--- src/rtl/lifo_stack.sv ---
// Parametrised synchronous LIFO stack with occupancy count, combinational top-of-stack peek,
// same-cycle replace-top/bypass, and sticky overflow/underflow flags.
module lifo_stack #(
    parameter  int WIDTH = 12,
    parameter  int DEPTH = 8,
    localparam int CW    = $clog2(DEPTH + 1)
) (
    input  logic             clk,
    input  logic             rst,
    input  logic             push,
    input  logic             pop,
    input  logic [WIDTH-1:0] in,
    input  logic             clr_err,
    output logic [WIDTH-1:0] out,
    output logic             out_valid,
    output logic [WIDTH-1:0] top_data,
    output logic [CW-1:0]    count,
    output logic             empty,
    output logic             full,
    output logic             overflow,
    output logic             underflow
);
    localparam int AW = $clog2(DEPTH);

    logic [WIDTH-1:0] mem [DEPTH];
    logic [CW-1:0]    count_m1;
    logic [AW-1:0]    wr_idx;
    logic [AW-1:0]    top_idx;
    logic             push_ok;
    logic             pop_ok;
    logic             replace;
    logic             bypass;
    logic             ovf_evt;
    logic             unf_evt;

    assign empty    = (count == '0);
    assign full     = (count == CW'(DEPTH));
    assign count_m1 = count - CW'(1);

    // Indices are only dereferenced when in range (push not full, top not empty).
    assign wr_idx   = count[AW-1:0];
    assign top_idx  = count_m1[AW-1:0];
    assign top_data = empty ? '0 : mem[top_idx];

    assign push_ok  = push & ~pop & ~full;
    assign pop_ok   = pop & ~push & ~empty;
    assign replace  = push & pop & ~empty;
    assign bypass   = push & pop & empty;
    assign ovf_evt  = push & ~pop & full;
    assign unf_evt  = pop & ~push & empty;

    // Storage is deliberately not reset; count alone defines what is valid.
    always_ff @(posedge clk) begin
        if (!rst) begin
            if (push_ok) begin
                mem[wr_idx] <= in;
            end else if (replace) begin
                mem[top_idx] <= in;
            end
        end
    end

    always_ff @(posedge clk) begin
        if (rst) begin
            count     <= '0;
            out       <= '0;
            out_valid <= 1'b0;
            overflow  <= 1'b0;
            underflow <= 1'b0;
        end else begin
            out_valid <= pop_ok | replace | bypass;
            if (push_ok) begin
                count <= count + CW'(1);
            end else if (pop_ok) begin
                count <= count_m1;
            end
            if (pop_ok || replace) begin
                out <= mem[top_idx];
            end else if (bypass) begin
                out <= in;
            end
            // A same-cycle error event takes precedence over clr_err.
            overflow  <= (overflow  & ~clr_err) | ovf_evt;
            underflow <= (underflow & ~clr_err) | unf_evt;
        end
    end
endmodule

--- config.mk ---
export PLATFORM = asap7
export DESIGN_NAME = lifo_stack
export DESIGN_NICKNAME = d
export VERILOG_FILES = /design/src/rtl/lifo_stack.sv
export SDC_FILE = /design/constraint.sdc
export NUM_CORES = 1
export LEC_CHECK = 0
export ABC_AREA = 1
export BUFFER_PORTS_ARGS = -buffer_cell BUFx2_ASAP7_75t_R
export CORE_MARGIN = 0.5
export CORE_UTILIZATION = 65
export CORNER = TC
export DETAILED_ROUTE_END_ITERATION = 16
export GPL_ROUTABILITY_DRIVEN = 0
export GPL_TIMING_DRIVEN = 0
export MAX_ROUTING_LAYER = M5
export PLACE_DENSITY = 0.89
export SYNTH_ARGS = -nofsm -noshare
export SYNTH_HDL_FRONTEND = slang
export SYNTH_SLANG_ARGS = --single-unit
--- constraint.sdc ---
# times in ps, capacitances in fF
create_clock -name clk -period 650 [get_ports clk]
set_input_delay 195 -clock clk [delete_from_list [all_inputs] [get_ports clk]]
set_output_delay 195 -clock clk [all_outputs]
set_load 0.5 [all_outputs]
--- asap7_excerpts/config.mk ---
# From asap7/config.mk (excerpt)
# A value set with ?= is a default, which the design's own settings replace.
export DONT_USE_CELLS          = *x1p*_ASAP7* *xp*_ASAP7*
export DONT_USE_CELLS          += SDF* ICG*
export MIN_ROUTING_LAYER       ?= M2
export MIN_CLK_ROUTING_LAYER   ?= M4
export MAX_ROUTING_LAYER       ?= M7
--- asap7_excerpts/tech.lef ---
# From asap7/lef/asap7_tech_1x_201209.lef (excerpt)
LAYER M1
  TYPE ROUTING ;
  DIRECTION VERTICAL ;
  PITCH 0.036 ;
  WIDTH 0.018 ;
END M1
LAYER M2
  TYPE ROUTING ;
  DIRECTION HORIZONTAL ;
  WIDTH 0.018 ;
  PITCH 0.045 0.036 ;
END M2
LAYER M3
  TYPE ROUTING ;
  DIRECTION VERTICAL ;
  PITCH 0.036 ;
  WIDTH 0.018 ;
END M3
LAYER M4
  TYPE ROUTING ;
  DIRECTION HORIZONTAL ;
  PITCH 0.048 ;
  WIDTH 0.024 ;
END M4
LAYER M5
  TYPE ROUTING ;
  DIRECTION VERTICAL ;
  PITCH 0.048 ;
  WIDTH 0.024 ;
END M5
LAYER M6
  TYPE ROUTING ;
  DIRECTION HORIZONTAL ;
  PITCH 0.064 ;
  WIDTH 0.032 ;
END M6
LAYER M7
  TYPE ROUTING ;
  DIRECTION VERTICAL ;
  PITCH 0.064 ;
  WIDTH 0.032 ;
  TYPE ROUTING ;
  DIRECTION VERTICAL ;
END M7
# From asap7/lef/asap7sc7p5t_28_R_1x_220121a.lef (excerpt)
SITE asap7sc7p5t
  CLASS CORE ;
  SIZE 0.054 BY 0.270 ;
END asap7sc7p5t
--- asap7_excerpts/setRC.tcl ---
# From asap7/setRC.tcl (excerpt)
# Resistance in kohm and capacitance in fF, per um of wire. Final timing uses extracted values instead.
set_layer_rc -layer M2 -resistance 4.62311E-02 -capacitance 1.84542E-01
set_layer_rc -layer M3 -resistance 3.63251E-02 -capacitance 1.53955E-01
set_layer_rc -layer M4 -resistance 2.03083E-02 -capacitance 1.89434E-01
set_layer_rc -layer M5 -resistance 1.93005E-02 -capacitance 1.71593E-01
set_layer_rc -layer M6 -resistance 1.18619E-02 -capacitance 1.76146E-01
set_layer_rc -layer M7 -resistance 1.25311E-02 -capacitance 1.47030E-01
set_wire_rc -signal -resistance 3.23151E-02 -capacitance 1.73323E-01
set_wire_rc -clock -resistance 5.13971E-02 -capacitance 1.44549E-01
--- asap7_excerpts/cells.lib ---
/* Excerpt of the cell library that the flow read, with its values unchanged. It holds, for a
   selection of cell families, the type with the most total area after synthesis of run 1. Some
   cells of the worst setup path after synthesis of run 1 are included. Some of that path's arcs
   have their delay table, in full. Of an arc's conditions, only those that set its delay on the
   path are kept. All files have the units and conditions of the first. Other cells, attributes and
   tables are omitted. */
/* asap7/lib/NLDM/asap7sc7p5t_AO_RVT_TT_nldm_211120.lib.gz */
library (asap7sc7p5t_AO_RVT_TT_nldm_211120) {
  delay_model : table_lookup;
  capacitive_load_unit (1,ff);
  leakage_power_unit : "1pW";
  time_unit : "1ps";
  voltage_unit : "1V";
  nom_temperature : 25;
  nom_voltage : 0.7;
  operating_conditions (PVT_0P7V_25C) {
    process : 1;
    temperature : 25;
    voltage : 0.7;
  }
  lu_table_template (delay_template_7x7_x1) {
    variable_1 : input_net_transition;
    variable_2 : total_output_net_capacitance;
  }
  cell (AOI21x1_ASAP7_75t_R) {
    area : 0.11664;
    leakage_power () {
      value : 126.959;
    }
    pin (Y) {
      direction : output;
      function : "(!A1 * !B) + (!A2 * !B)";
      timing () {
        related_pin : "B";
        timing_sense : negative_unate;
        timing_type : combinational;
        when : "(A1 * !A2)";
        cell_fall (delay_template_7x7_x1) {
          index_1 ("5, 10, 20, 40, 80, 160, 320");
          index_2 ("0.36, 0.72, 1.44, 2.88, 5.76, 11.52, 23.04");
          values ( \
            "5.66255, 6.61559, 8.50153, 12.1318, 19.261, 33.4237, 61.4772", \
            "7.20458, 8.33107, 10.2108, 13.9394, 21.1245, 35.29, 63.1798", \
            "9.29622, 10.8268, 13.32, 17.3159, 24.5138, 38.6495, 66.651", \
            "12.1319, 14.1958, 17.6991, 23.159, 31.7754, 45.9512, 73.7929", \
            "15.9794, 18.7919, 23.5678, 31.1132, 42.687, 60.04, 88.3349", \
            "21.3126, 25.0905, 31.4873, 41.7535, 57.5629, 81.4215, 116.768", \
            "28.3117, 33.3363, 41.7719, 55.6859, 77.2908, 110.072, 158.361" \
          );
        }
      }
    }
    pin (A1) {
      direction : input;
      capacitance : 1.11252;
    }
    pin (A2) {
      direction : input;
      capacitance : 0.963289;
    }
    pin (B) {
      direction : input;
      capacitance : 1.13437;
    }
  }
}
/* asap7/lib/NLDM/asap7sc7p5t_INVBUF_RVT_TT_nldm_220122.lib.gz */
library (asap7sc7p5t_INVBUF_RVT_TT_nldm_211120) {
  lu_table_template (delay_template_7x7_x1) {
    variable_1 : input_net_transition;
    variable_2 : total_output_net_capacitance;
  }
  cell (INVx1_ASAP7_75t_R) {
    area : 0.04374;
    leakage_power () {
      value : 51.1588;
    }
    pin (Y) {
      direction : output;
      function : "!A";
      timing () {
        related_pin : "A";
        timing_sense : negative_unate;
        timing_type : combinational;
        cell_rise (delay_template_7x7_x1) {
          index_1 ("5, 10, 20, 40, 80, 160, 320");
          index_2 ("0.72, 1.44, 2.88, 5.76, 11.52, 23.04, 46.08");
          values ( \
            "6.90715, 9.84125, 15.5755, 26.9756, 49.6911, 95.0852, 185.841", \
            "8.69936, 11.6159, 17.3129, 28.738, 51.4415, 96.774, 187.526", \
            "11.5932, 15.2686, 21.1646, 32.4575, 55.0418, 100.506, 191.151", \
            "15.6899, 20.6986, 28.2361, 39.9619, 62.513, 107.798, 198.791", \
            "21.0838, 28.1233, 38.7407, 54.3196, 77.9532, 123.03, 213.516", \
            "28.5652, 38.3047, 53.061, 74.7708, 106.1, 154.007, 243.749", \
            "38.8422, 52.0426, 72.259, 102.852, 146.785, 210.057, 305.864" \
          );
        }
      }
    }
    pin (A) {
      direction : input;
      capacitance : 0.619928;
    }
  }
}
/* asap7/lib/NLDM/asap7sc7p5t_OA_RVT_TT_nldm_211120.lib.gz */
library (asap7sc7p5t_OA_RVT_TT_nldm_211120) {
  cell (OAI21x1_ASAP7_75t_R) {
    area : 0.11664;
    leakage_power () {
      value : 140.085;
    }
    pin (Y) {
      direction : output;
      function : "(!A1 * !A2) + (!B)";
    }
    pin (A1) {
      direction : input;
      capacitance : 1.1124;
    }
    pin (A2) {
      direction : input;
      capacitance : 0.952497;
    }
    pin (B) {
      direction : input;
      capacitance : 1.25069;
    }
  }
}
/* asap7/lib/NLDM/asap7sc7p5t_SEQ_RVT_TT_nldm_220123.lib */
library (asap7sc7p5t_SEQ_RVT_TT_nldm_220123) {
  cell (DFFHQNx1_ASAP7_75t_R) {
    area : 0.2916;
    leakage_power () {
      value : 229.737;
    }
    pin (QN) {
      direction : output;
      function : "IQN";
    }
    pin (CLK) {
      direction : input;
      capacitance : 0.474736;
    }
    pin (D) {
      direction : input;
      capacitance : 0.558822;
    }
    ff (IQN,IQNN) {
      clocked_on : "CLK";
      next_state : "!D";
    }
  }
}
/* asap7/lib/NLDM/asap7sc7p5t_SIMPLE_RVT_TT_nldm_211120.lib.gz */
library (asap7sc7p5t_SIMPLE_RVT_TT_nldm_211120) {
  cell (NAND3x1_ASAP7_75t_R) {
    area : 0.16038;
    leakage_power () {
      value : 116.986;
    }
    pin (Y) {
      direction : output;
      function : "(!A) + (!B) + (!C)";
    }
    pin (A) {
      direction : input;
      capacitance : 1.29358;
    }
    pin (B) {
      direction : input;
      capacitance : 1.26033;
    }
    pin (C) {
      direction : input;
      capacitance : 1.208;
    }
  }
}
[The excerpt's cells in the synthesized netlist of run 1]
Cells by type
  DFFHQNx1: number 115, area of all instances 33.534 um2
  NAND3x1: number 97, area of all instances 15.557 um2
  OAI21x1: number 116, area of all instances 13.530 um2
  AOI21x1: number 53, area of all instances 6.182 um2
  INVx1: number 122, area of all instances 5.336 um2
  other types (19): number 325, area of all instances 33.403 um2
  all cells: number 828, area of all instances 107.542 um2

[Cell delays on the worst setup path before layout of run 1]
No wires, ideal clock.
Start of the path
  path type: register -> output
  clock arrival at the launching flip-flop: 0.0 ps
Arc by arc
  DFFHQNx1: pins CLK -> QN, edge in and out rise -> fall, slew at the input 0.0 ps, load capacitance 1.20 fF, arc delay 47.2 ps
  BUFx6f: pins A -> Y, edge in and out fall -> fall, slew at the input 22.9 ps, load capacitance 6.23 fF, arc delay 24.7 ps
  NAND2x2: pins A -> Y, edge in and out fall -> rise, slew at the input 12.0 ps, load capacitance 7.69 fF, arc delay 25.5 ps
  INVx4: pins A -> Y, edge in and out rise -> fall, slew at the input 40.7 ps, load capacitance 8.32 fF, arc delay 20.6 ps
  NAND2x1: pins B -> Y, edge in and out fall -> rise, slew at the input 23.1 ps, load capacitance 1.95 fF, arc delay 19.8 ps
  NAND2x1: pins B -> Y, edge in and out rise -> fall, slew at the input 26.1 ps, load capacitance 3.42 fF, arc delay 21.0 ps
  INVx1: pins A -> Y, edge in and out fall -> rise, slew at the input 27.4 ps, load capacitance 3.82 fF, arc delay 27.5 ps
  BUFx2: pins A -> Y, edge in and out rise -> rise, slew at the input 38.5 ps, load capacitance 11.34 fF, arc delay 47.9 ps
  AOI21x1: pins B -> Y, edge in and out rise -> fall, slew at the input 53.2 ps, load capacitance 1.68 fF, arc delay 20.7 ps
  OA21x2: pins A2 -> Y, edge in and out fall -> fall, slew at the input 23.5 ps, load capacitance 0.50 fF, arc delay 27.1 ps
End of the path
  arrival: 281.9 ps
  data required time: 455.0 ps
  path slack: 173.1 ps

==> reports/results.ini, run 1 <==
[sta]
totalNegativeSetupSlack_ps = 0
layout_min_cycle_time_ps = 628
slew_headroom = 0.619
fin_ws_ps = 21.6
setup_violations = 0
rsz0062_at_grt = false
finalClockSkew_ps = 7.88
timing.fmax_ghz = 1.59
hold_violations = 0
worstMarginPinSlew_ps = 122
hold_slack_ps = 61.5
drv_slew = 0
timing.final.crit_share = 0.967

[cells_and_area]
drive_above_1_share = 0.201
regArea_um2 = 33.5
fillers = 707
finalNetCount = 900
area_growth_pct = 10.6
layout_commonest_cell = NAND2x1
mostFrequentLayoutCells = NAND2x1, INVx1, OAI21x1, DFFHQNx1, NAND3x1
stdcell_area_um2 = 119
multi_input_area_um2 = 61.1
antennaDiodeCount = 0

[setup_path]
crit_path_max_fanout = 10
crit_path_top_delay_cell = BUFx2
crit_type = flip-flop to output pin
cp-endpoint = top_data[11]
required_ps = 455
r2r-start = count[0]
arrival_ps = 433
cp-startpoint = count[0]
path_cells = BUFx6f -> NAND2x2 -> INVx4 -> NAND2x1 -> NAND2x1 -> INVx1 -> BUFx2 -> AOI21x1 -> OA21x2 -> BUFx2
startpoint_type = flip-flop
worstSetupEndpointType = output pin
worst-r2r-setup-slack_ps = 294
reg2reg_depth = 11
r2r_end = mem[4][11]
max_stage_delay_ps = 54

[yosys]
ys.flop_type = DFFHQNx1
syn_nets = 845
synth-simple-area-share = 0.298
synthAdderAreaFrac = 0
synth_comb_area_leader = simple AND/OR/NAND/NOR gates
synth-compound-area-share = 0.267
synth_xor_area_frac = 0.00298
synth_cell_types = 24
ys_warn_count = 1
yosysSeqAreaShare = 0.312
synthCells = 828
synthArstFlopShare = 0
syn_avg_cell_area_um2 = 0.130
ys_ff_latch = 115
synth_area_um2 = 108

[clock_network]
cts.sinks = 115
htreeDepth = 4
cts_buffers = 17
clk_path_buf_depth = 2
path_clk_slew_ps = 14
tritoncts = done
cts_setup_buffers = 0
cts_hold_buf = 0
cts_resized = 0
insertion_delay_ps = 87
cts-root-buf = BUFx4

[place]
place_ws_ps = 121
post-dp-hpwl_um = 1720
numPortBuffers = 36
placed_area_um2 = 113

[grt]
use_m3 = 0.314
grt_overflow = 0
grt_pass1_vias = 6913
grt_max_degree = 17
groute.layer.m2.usage = 0.342
grt_usage = 0.195
top_usage_layer = M2
m4_usage = 0.0444
grt_first_pass_wirelength_um = 3550

[routing]
drtAntennaViolNets = 0
firstDrtPassIters = 4
drc = 0
wl_per_cell_um = 2.32
vias = 7427
viasPerCell = 7.51
drt_iter0_drc = 98
wirelength_um = 2290

[floorplan]
dieHeight_um = 13.9
die_w_um = 13.9
dieArea_um2 = 192
pin_count = 50
core-area_um2 = 162
start_util = 0.662
fp-row-count = 47

[power_and_ir_drop]
p_leak_nw = 103
seq_power_share = 0.356
comb_power_share = 0.374
p_int_uw = 648
power.share.clock = 0.270
ir_worst_vdd_uv = 2820
switching_power_uw = 371
switching_share = 0.364
power_density_mw_per_mm2 = 8570

[min_path]
hold_class = flip-flop to flip-flop

[job]
cap_violations = 0

[outcome]
status = completed

[cells by family after synthesis]
logic type,after synthesis
XOR/XNOR,2
flip-flops,115
AND/OR/NAND/NOR,276
AO/OA/AOI/OAI,238
buffers and inverters,197
[area by class of cell]
cell class                 instances  area share
multi-input combinational        516       0.514
buffer                            70      0.0608
clock buffer                      28      0.0486
clock inverter                     3     0.00184
timing repair buffer              36      0.0221
sequential                       115       0.282
tap                               94      0.0231
inverter                         127      0.0476
[synthesized netlist by cell type, types with 8 or more instances]
cell type / count / area share
NAND2x1: 131 / 0.11
AOI21x1: 53 / 0.057
OA21x2: 15 / 0.014
BUFx3: 9 / 0.0073
INVx1: 122 / 0.050
BUFx6f: 14 / 0.019
BUFx2: 38 / 0.026
NAND3x1: 97 / 0.14
DFFHQNx1: 115 / 0.31
OAI21x1: 116 / 0.13
NOR2x2: 11 / 0.015
AND3x1: 14 / 0.011
AOI22x1: 40 / 0.054
AO22x1: 8 / 0.0098
NOR2x1: 13 / 0.011
[worst min-delay path by stage]
stage	startpoint	depth (start not counted)	slack, ps	end
final	mem[5][8]	3	61	mem[5][8]
after global routing	mem[5][8]	3	65	mem[5][8]
after CTS	mem[5][8]	3	62	mem[5][8]
after detailed placement	mem[5][8]	3	62	mem[5][8]
after global placement	mem[5][6]	3	61	mem[5][6]
after floorplan	mem[0][10]	3	60	mem[0][10]
[power by group through the flow]
stage          logic, mW  clock network, mW  registers, mW
4_1_cts            0.379              0.275          0.363
3_3_place_gp       0.369                  0          0.368
2_1_floorplan      0.326                  0          0.365
6_report           0.381              0.275          0.362
3_5_place_dp       0.377                  0          0.369
5_1_grt            0.397              0.282          0.365
[critical path, delay by kind of cell (launching register included)]
family	cells	cell delay, ps
flops	1	53
compound gates	2	54
simple gates	3	77
buf+inv	5	158
[registers in the layout, summed over array words and instances (netlist names)]
register / flops
count: 4
mem: 96
out: 12
out_valid: 1
overflow: 1
underflow: 1
[stage by stage]
step / cells / util / power [mW]
after global placement: 958 / 0.695 / 0.738
after CTS: 989 / 0.732 / 1.02
final: 989 / 0.732 / 1.02
after global routing: 989 / 0.732 / 1.04
after floorplan: 828 / - / 0.691
after detailed placement: 958 / 0.695 / 0.746
[layer usage]
metal  wire length (um)  vias up
M1                    -     2808
M2                  800     4057
M3                 1200      506
M4                  257       56
M5                   32        0
M6                    0        0
M7                    0        -
Note: power is estimated with default switching activity, not from simulation.
==> inputs of run 2 (changes only) <==
--- a/config.mk
+++ b/config.mk
@@ -8,13 +8,13 @@
 export ABC_AREA = 1
 export BUFFER_PORTS_ARGS = -buffer_cell BUFx2_ASAP7_75t_R
 export CORE_MARGIN = 0.5
-export CORE_UTILIZATION = 65
+export CORE_UTILIZATION = 36
 export CORNER = TC
 export DETAILED_ROUTE_END_ITERATION = 16
 export GPL_ROUTABILITY_DRIVEN = 0
 export GPL_TIMING_DRIVEN = 0
 export MAX_ROUTING_LAYER = M5
-export PLACE_DENSITY = 0.89
+export PLACE_DENSITY = 0.58
 export SYNTH_ARGS = -nofsm -noshare
 export SYNTH_HDL_FRONTEND = slang
 export SYNTH_SLANG_ARGS = --single-unit
==> reports/results.ini, run 2 (synthesis results as in run 1) <==
[outcome]
status = completed  ; unchanged

[setup_path]
crit_type = flip-flop to output pin  ; unchanged
path_cells = BUFx6f -> NAND2x2 -> INVx4 -> NAND2x1 -> NAND2x1 -> INVx1 -> BUFx2 -> AOI21x1 -> OA21x2 -> BUFx2  ; unchanged
crit_path_max_fanout = 10  ; unchanged
crit_path_top_delay_cell = BUFx2  ; unchanged
startpoint_type = flip-flop  ; unchanged
arrival_ps = 432  ; was 433 ps
required_ps = 455  ; about the same
max_stage_delay_ps = 54  ; about the same
worstSetupEndpointType = output pin  ; unchanged

[clock_network]
path_clk_slew_ps = 16  ; was 14 ps
cts_hold_buf = 0  ; unchanged
cts.sinks = 115  ; unchanged
cts-root-buf = BUFx4  ; unchanged
cts_buffers = 17  ; unchanged
cts_resized = 0  ; unchanged
htreeDepth = 4  ; unchanged
tritoncts = done  ; unchanged
cts_setup_buffers = 0  ; unchanged
insertion_delay_ps = 86  ; was 87 ps
clk_path_buf_depth = 2  ; unchanged

[sta]
timing.fmax_ghz = 1.60  ; was 1.59 GHz
hold_violations = 0  ; unchanged
slew_headroom = 0.601  ; was 0.619
worstMarginPinSlew_ps = 128  ; was 122 ps
rsz0062_at_grt = false  ; unchanged
finalClockSkew_ps = 5.74  ; was 7.88 ps
timing.final.crit_share = 0.964  ; was 0.967
setup_violations = 0  ; unchanged
drv_slew = 0  ; unchanged
totalNegativeSetupSlack_ps = 0  ; unchanged
layout_min_cycle_time_ps = 627  ; was 628 ps

[routing]
viasPerCell = 6.98  ; was 7.51
wl_m3_um = 1200  ; about the same
drc = 0  ; unchanged
m2Wirelength_um = 1130  ; was 800 um
m4WireLength_um = 152  ; was 257 um
drtAntennaViolNets = 0  ; unchanged
wl_per_cell_um = 2.48  ; was 2.32 um
vias = 7134  ; was 7427
drt_iter0_drc = 121  ; was 98
wirelength_um = 2530  ; was 2290 um
firstDrtPassIters = 4  ; unchanged

[grt]
grt_max_degree = 17  ; unchanged
grt_overflow = 0  ; unchanged
grt_pass1_vias = 6448  ; was 6913
grt_usage = 0.123  ; was 0.195
grt_first_pass_wirelength_um = 3810  ; was 3550 um

[job]
cap_violations = 0  ; unchanged

[floorplan]
pin_count = 50  ; unchanged
core-area_um2 = 293  ; was 162 um^2
dieHeight_um = 18.3  ; was 13.9 um
fp-row-count = 63  ; was 47
die_w_um = 18.3  ; was 13.9 um
dieArea_um2 = 334  ; was 192 um^2
start_util = 0.367  ; was 0.662

[power_and_ir_drop]
seq_power_share = 0.356  ; about the same
finalPower_mw = 1.01  ; was 1.02 mW
power_density_mw_per_mm2 = 8460  ; was 8570 mW/mm^2
switching_share = 0.381  ; was 0.364
comb_power_share = 0.376  ; was 0.374
power.share.clock = 0.268  ; was 0.270
switching_power_uw = 385  ; was 371 uW
ir_worst_vdd_uv = 2130  ; was 2820 uV
p_leak_nw = 103  ; about the same
p_int_uw = 627  ; was 648 uW

[place]
numPortBuffers = 36  ; unchanged
post-dp-hpwl_um = 1880  ; was 1720 um

[cells_and_area]
area_growth_pct = 11.3  ; was 10.6%
layout_commonest_cell = NAND2x1  ; unchanged
largest-register = mem  ; unchanged
drive_above_1_share = 0.202  ; was 0.201
antennaDiodeCount = 0  ; unchanged
finalNetCount = 900  ; unchanged
largest_reg_flops = 96  ; unchanged
fillers = 1505  ; was 707
top_regs = mem x96, out x12, count x4  ; unchanged
mostFrequentLayoutCells = NAND2x1, INVx1, OAI21x1, DFFHQNx1, NAND3x1  ; unchanged

[min_path]
hold_class = flip-flop to flip-flop  ; unchanged

-- run 2: cell types whose count changed in the layout (fill, tap and decap cells not counted) --
cell    previous run  this run
INVx6              0         3
BUFx4f             7         5
BUFx24             2         3
INVx5              0         4
INVx3              3         4
BUFx10            22        16
-- run 2: path summary, 6_finish.rpt --
kind	from	endpoint	slack [ps]	cells past startpoint
min reg2reg	mem[5][7]	mem[5][7]	61	3
min	mem[5][7]	mem[5][7]	61	3
max reg2reg	count[0]	mem[5][5]	294	11
max	count[0]	top_data[11]	23	10
-- run 2: critical path: cells and delay by family, from the launching register on --
kind	cells	cell delay (ps)
AO/OA/AOI/OAI	2	52
buffers and inverters	5	158
flip-flops	1	53
AND/OR/NAND/NOR	3	76
-- run 2: metrics by stage --
step           area [um^2]  setup WS, ps  cells  hold WS [ps]  utilization
2_1_floorplan          108           173    828          59.7            -
3_3_place_gp           114           119    990          60.7        0.389
3_5_place_dp           114           117    990          61.3        0.389
4_1_cts                120          25.5   1022          61.6        0.408
5_1_grt                120          9.24   1022          63.0        0.408
6_report               120          23.2   1022          61.0        0.408
-- run 2: area by class of cell --
cell class	instances	area, um^2	share of cell area
Clock inverter	11	1.05	0.00877
Timing Repair Buffer	36	2.62	0.0219
Multi-Input combinational cell	516	61.1	0.511
Inverter	127	5.66	0.0473
Buffer	70	7.23	0.0604
Clock buffer	21	4.75	0.0397
Sequential cell	115	33.5	0.280
Tap cell	126	3.67	0.0307
-- run 2: per-layer routing --
| layer | vias to the layer above | global-route usage | part of all wire |
|---|---|---|---|
| M1 | 2809 | - | - |
| M2 | 3987 | 0.237 | 0.45 |
| M3 | 298 | 0.179 | 0.47 |
| M4 | 40 | 0.0201 | 0.060 |
| M5 | 0 | 0.0234 | 0.018 |
| M6 | 0 | - | 0 |
| M7 | - | - | 0 |
-- run 2: power groups by stage --
stage / Combinational [mW] / Sequential, mW / Clock (mW)
3_5_place_dp: 0.381 / 0.368 / 0
5_1_grt: 0.400 / 0.364 / 0.280
4_1_cts: 0.383 / 0.361 / 0.272
6_report: 0.380 / 0.361 / 0.271
3_3_place_gp: 0.380 / 0.368 / 0
2_1_floorplan: 0.326 / 0.365 / 0
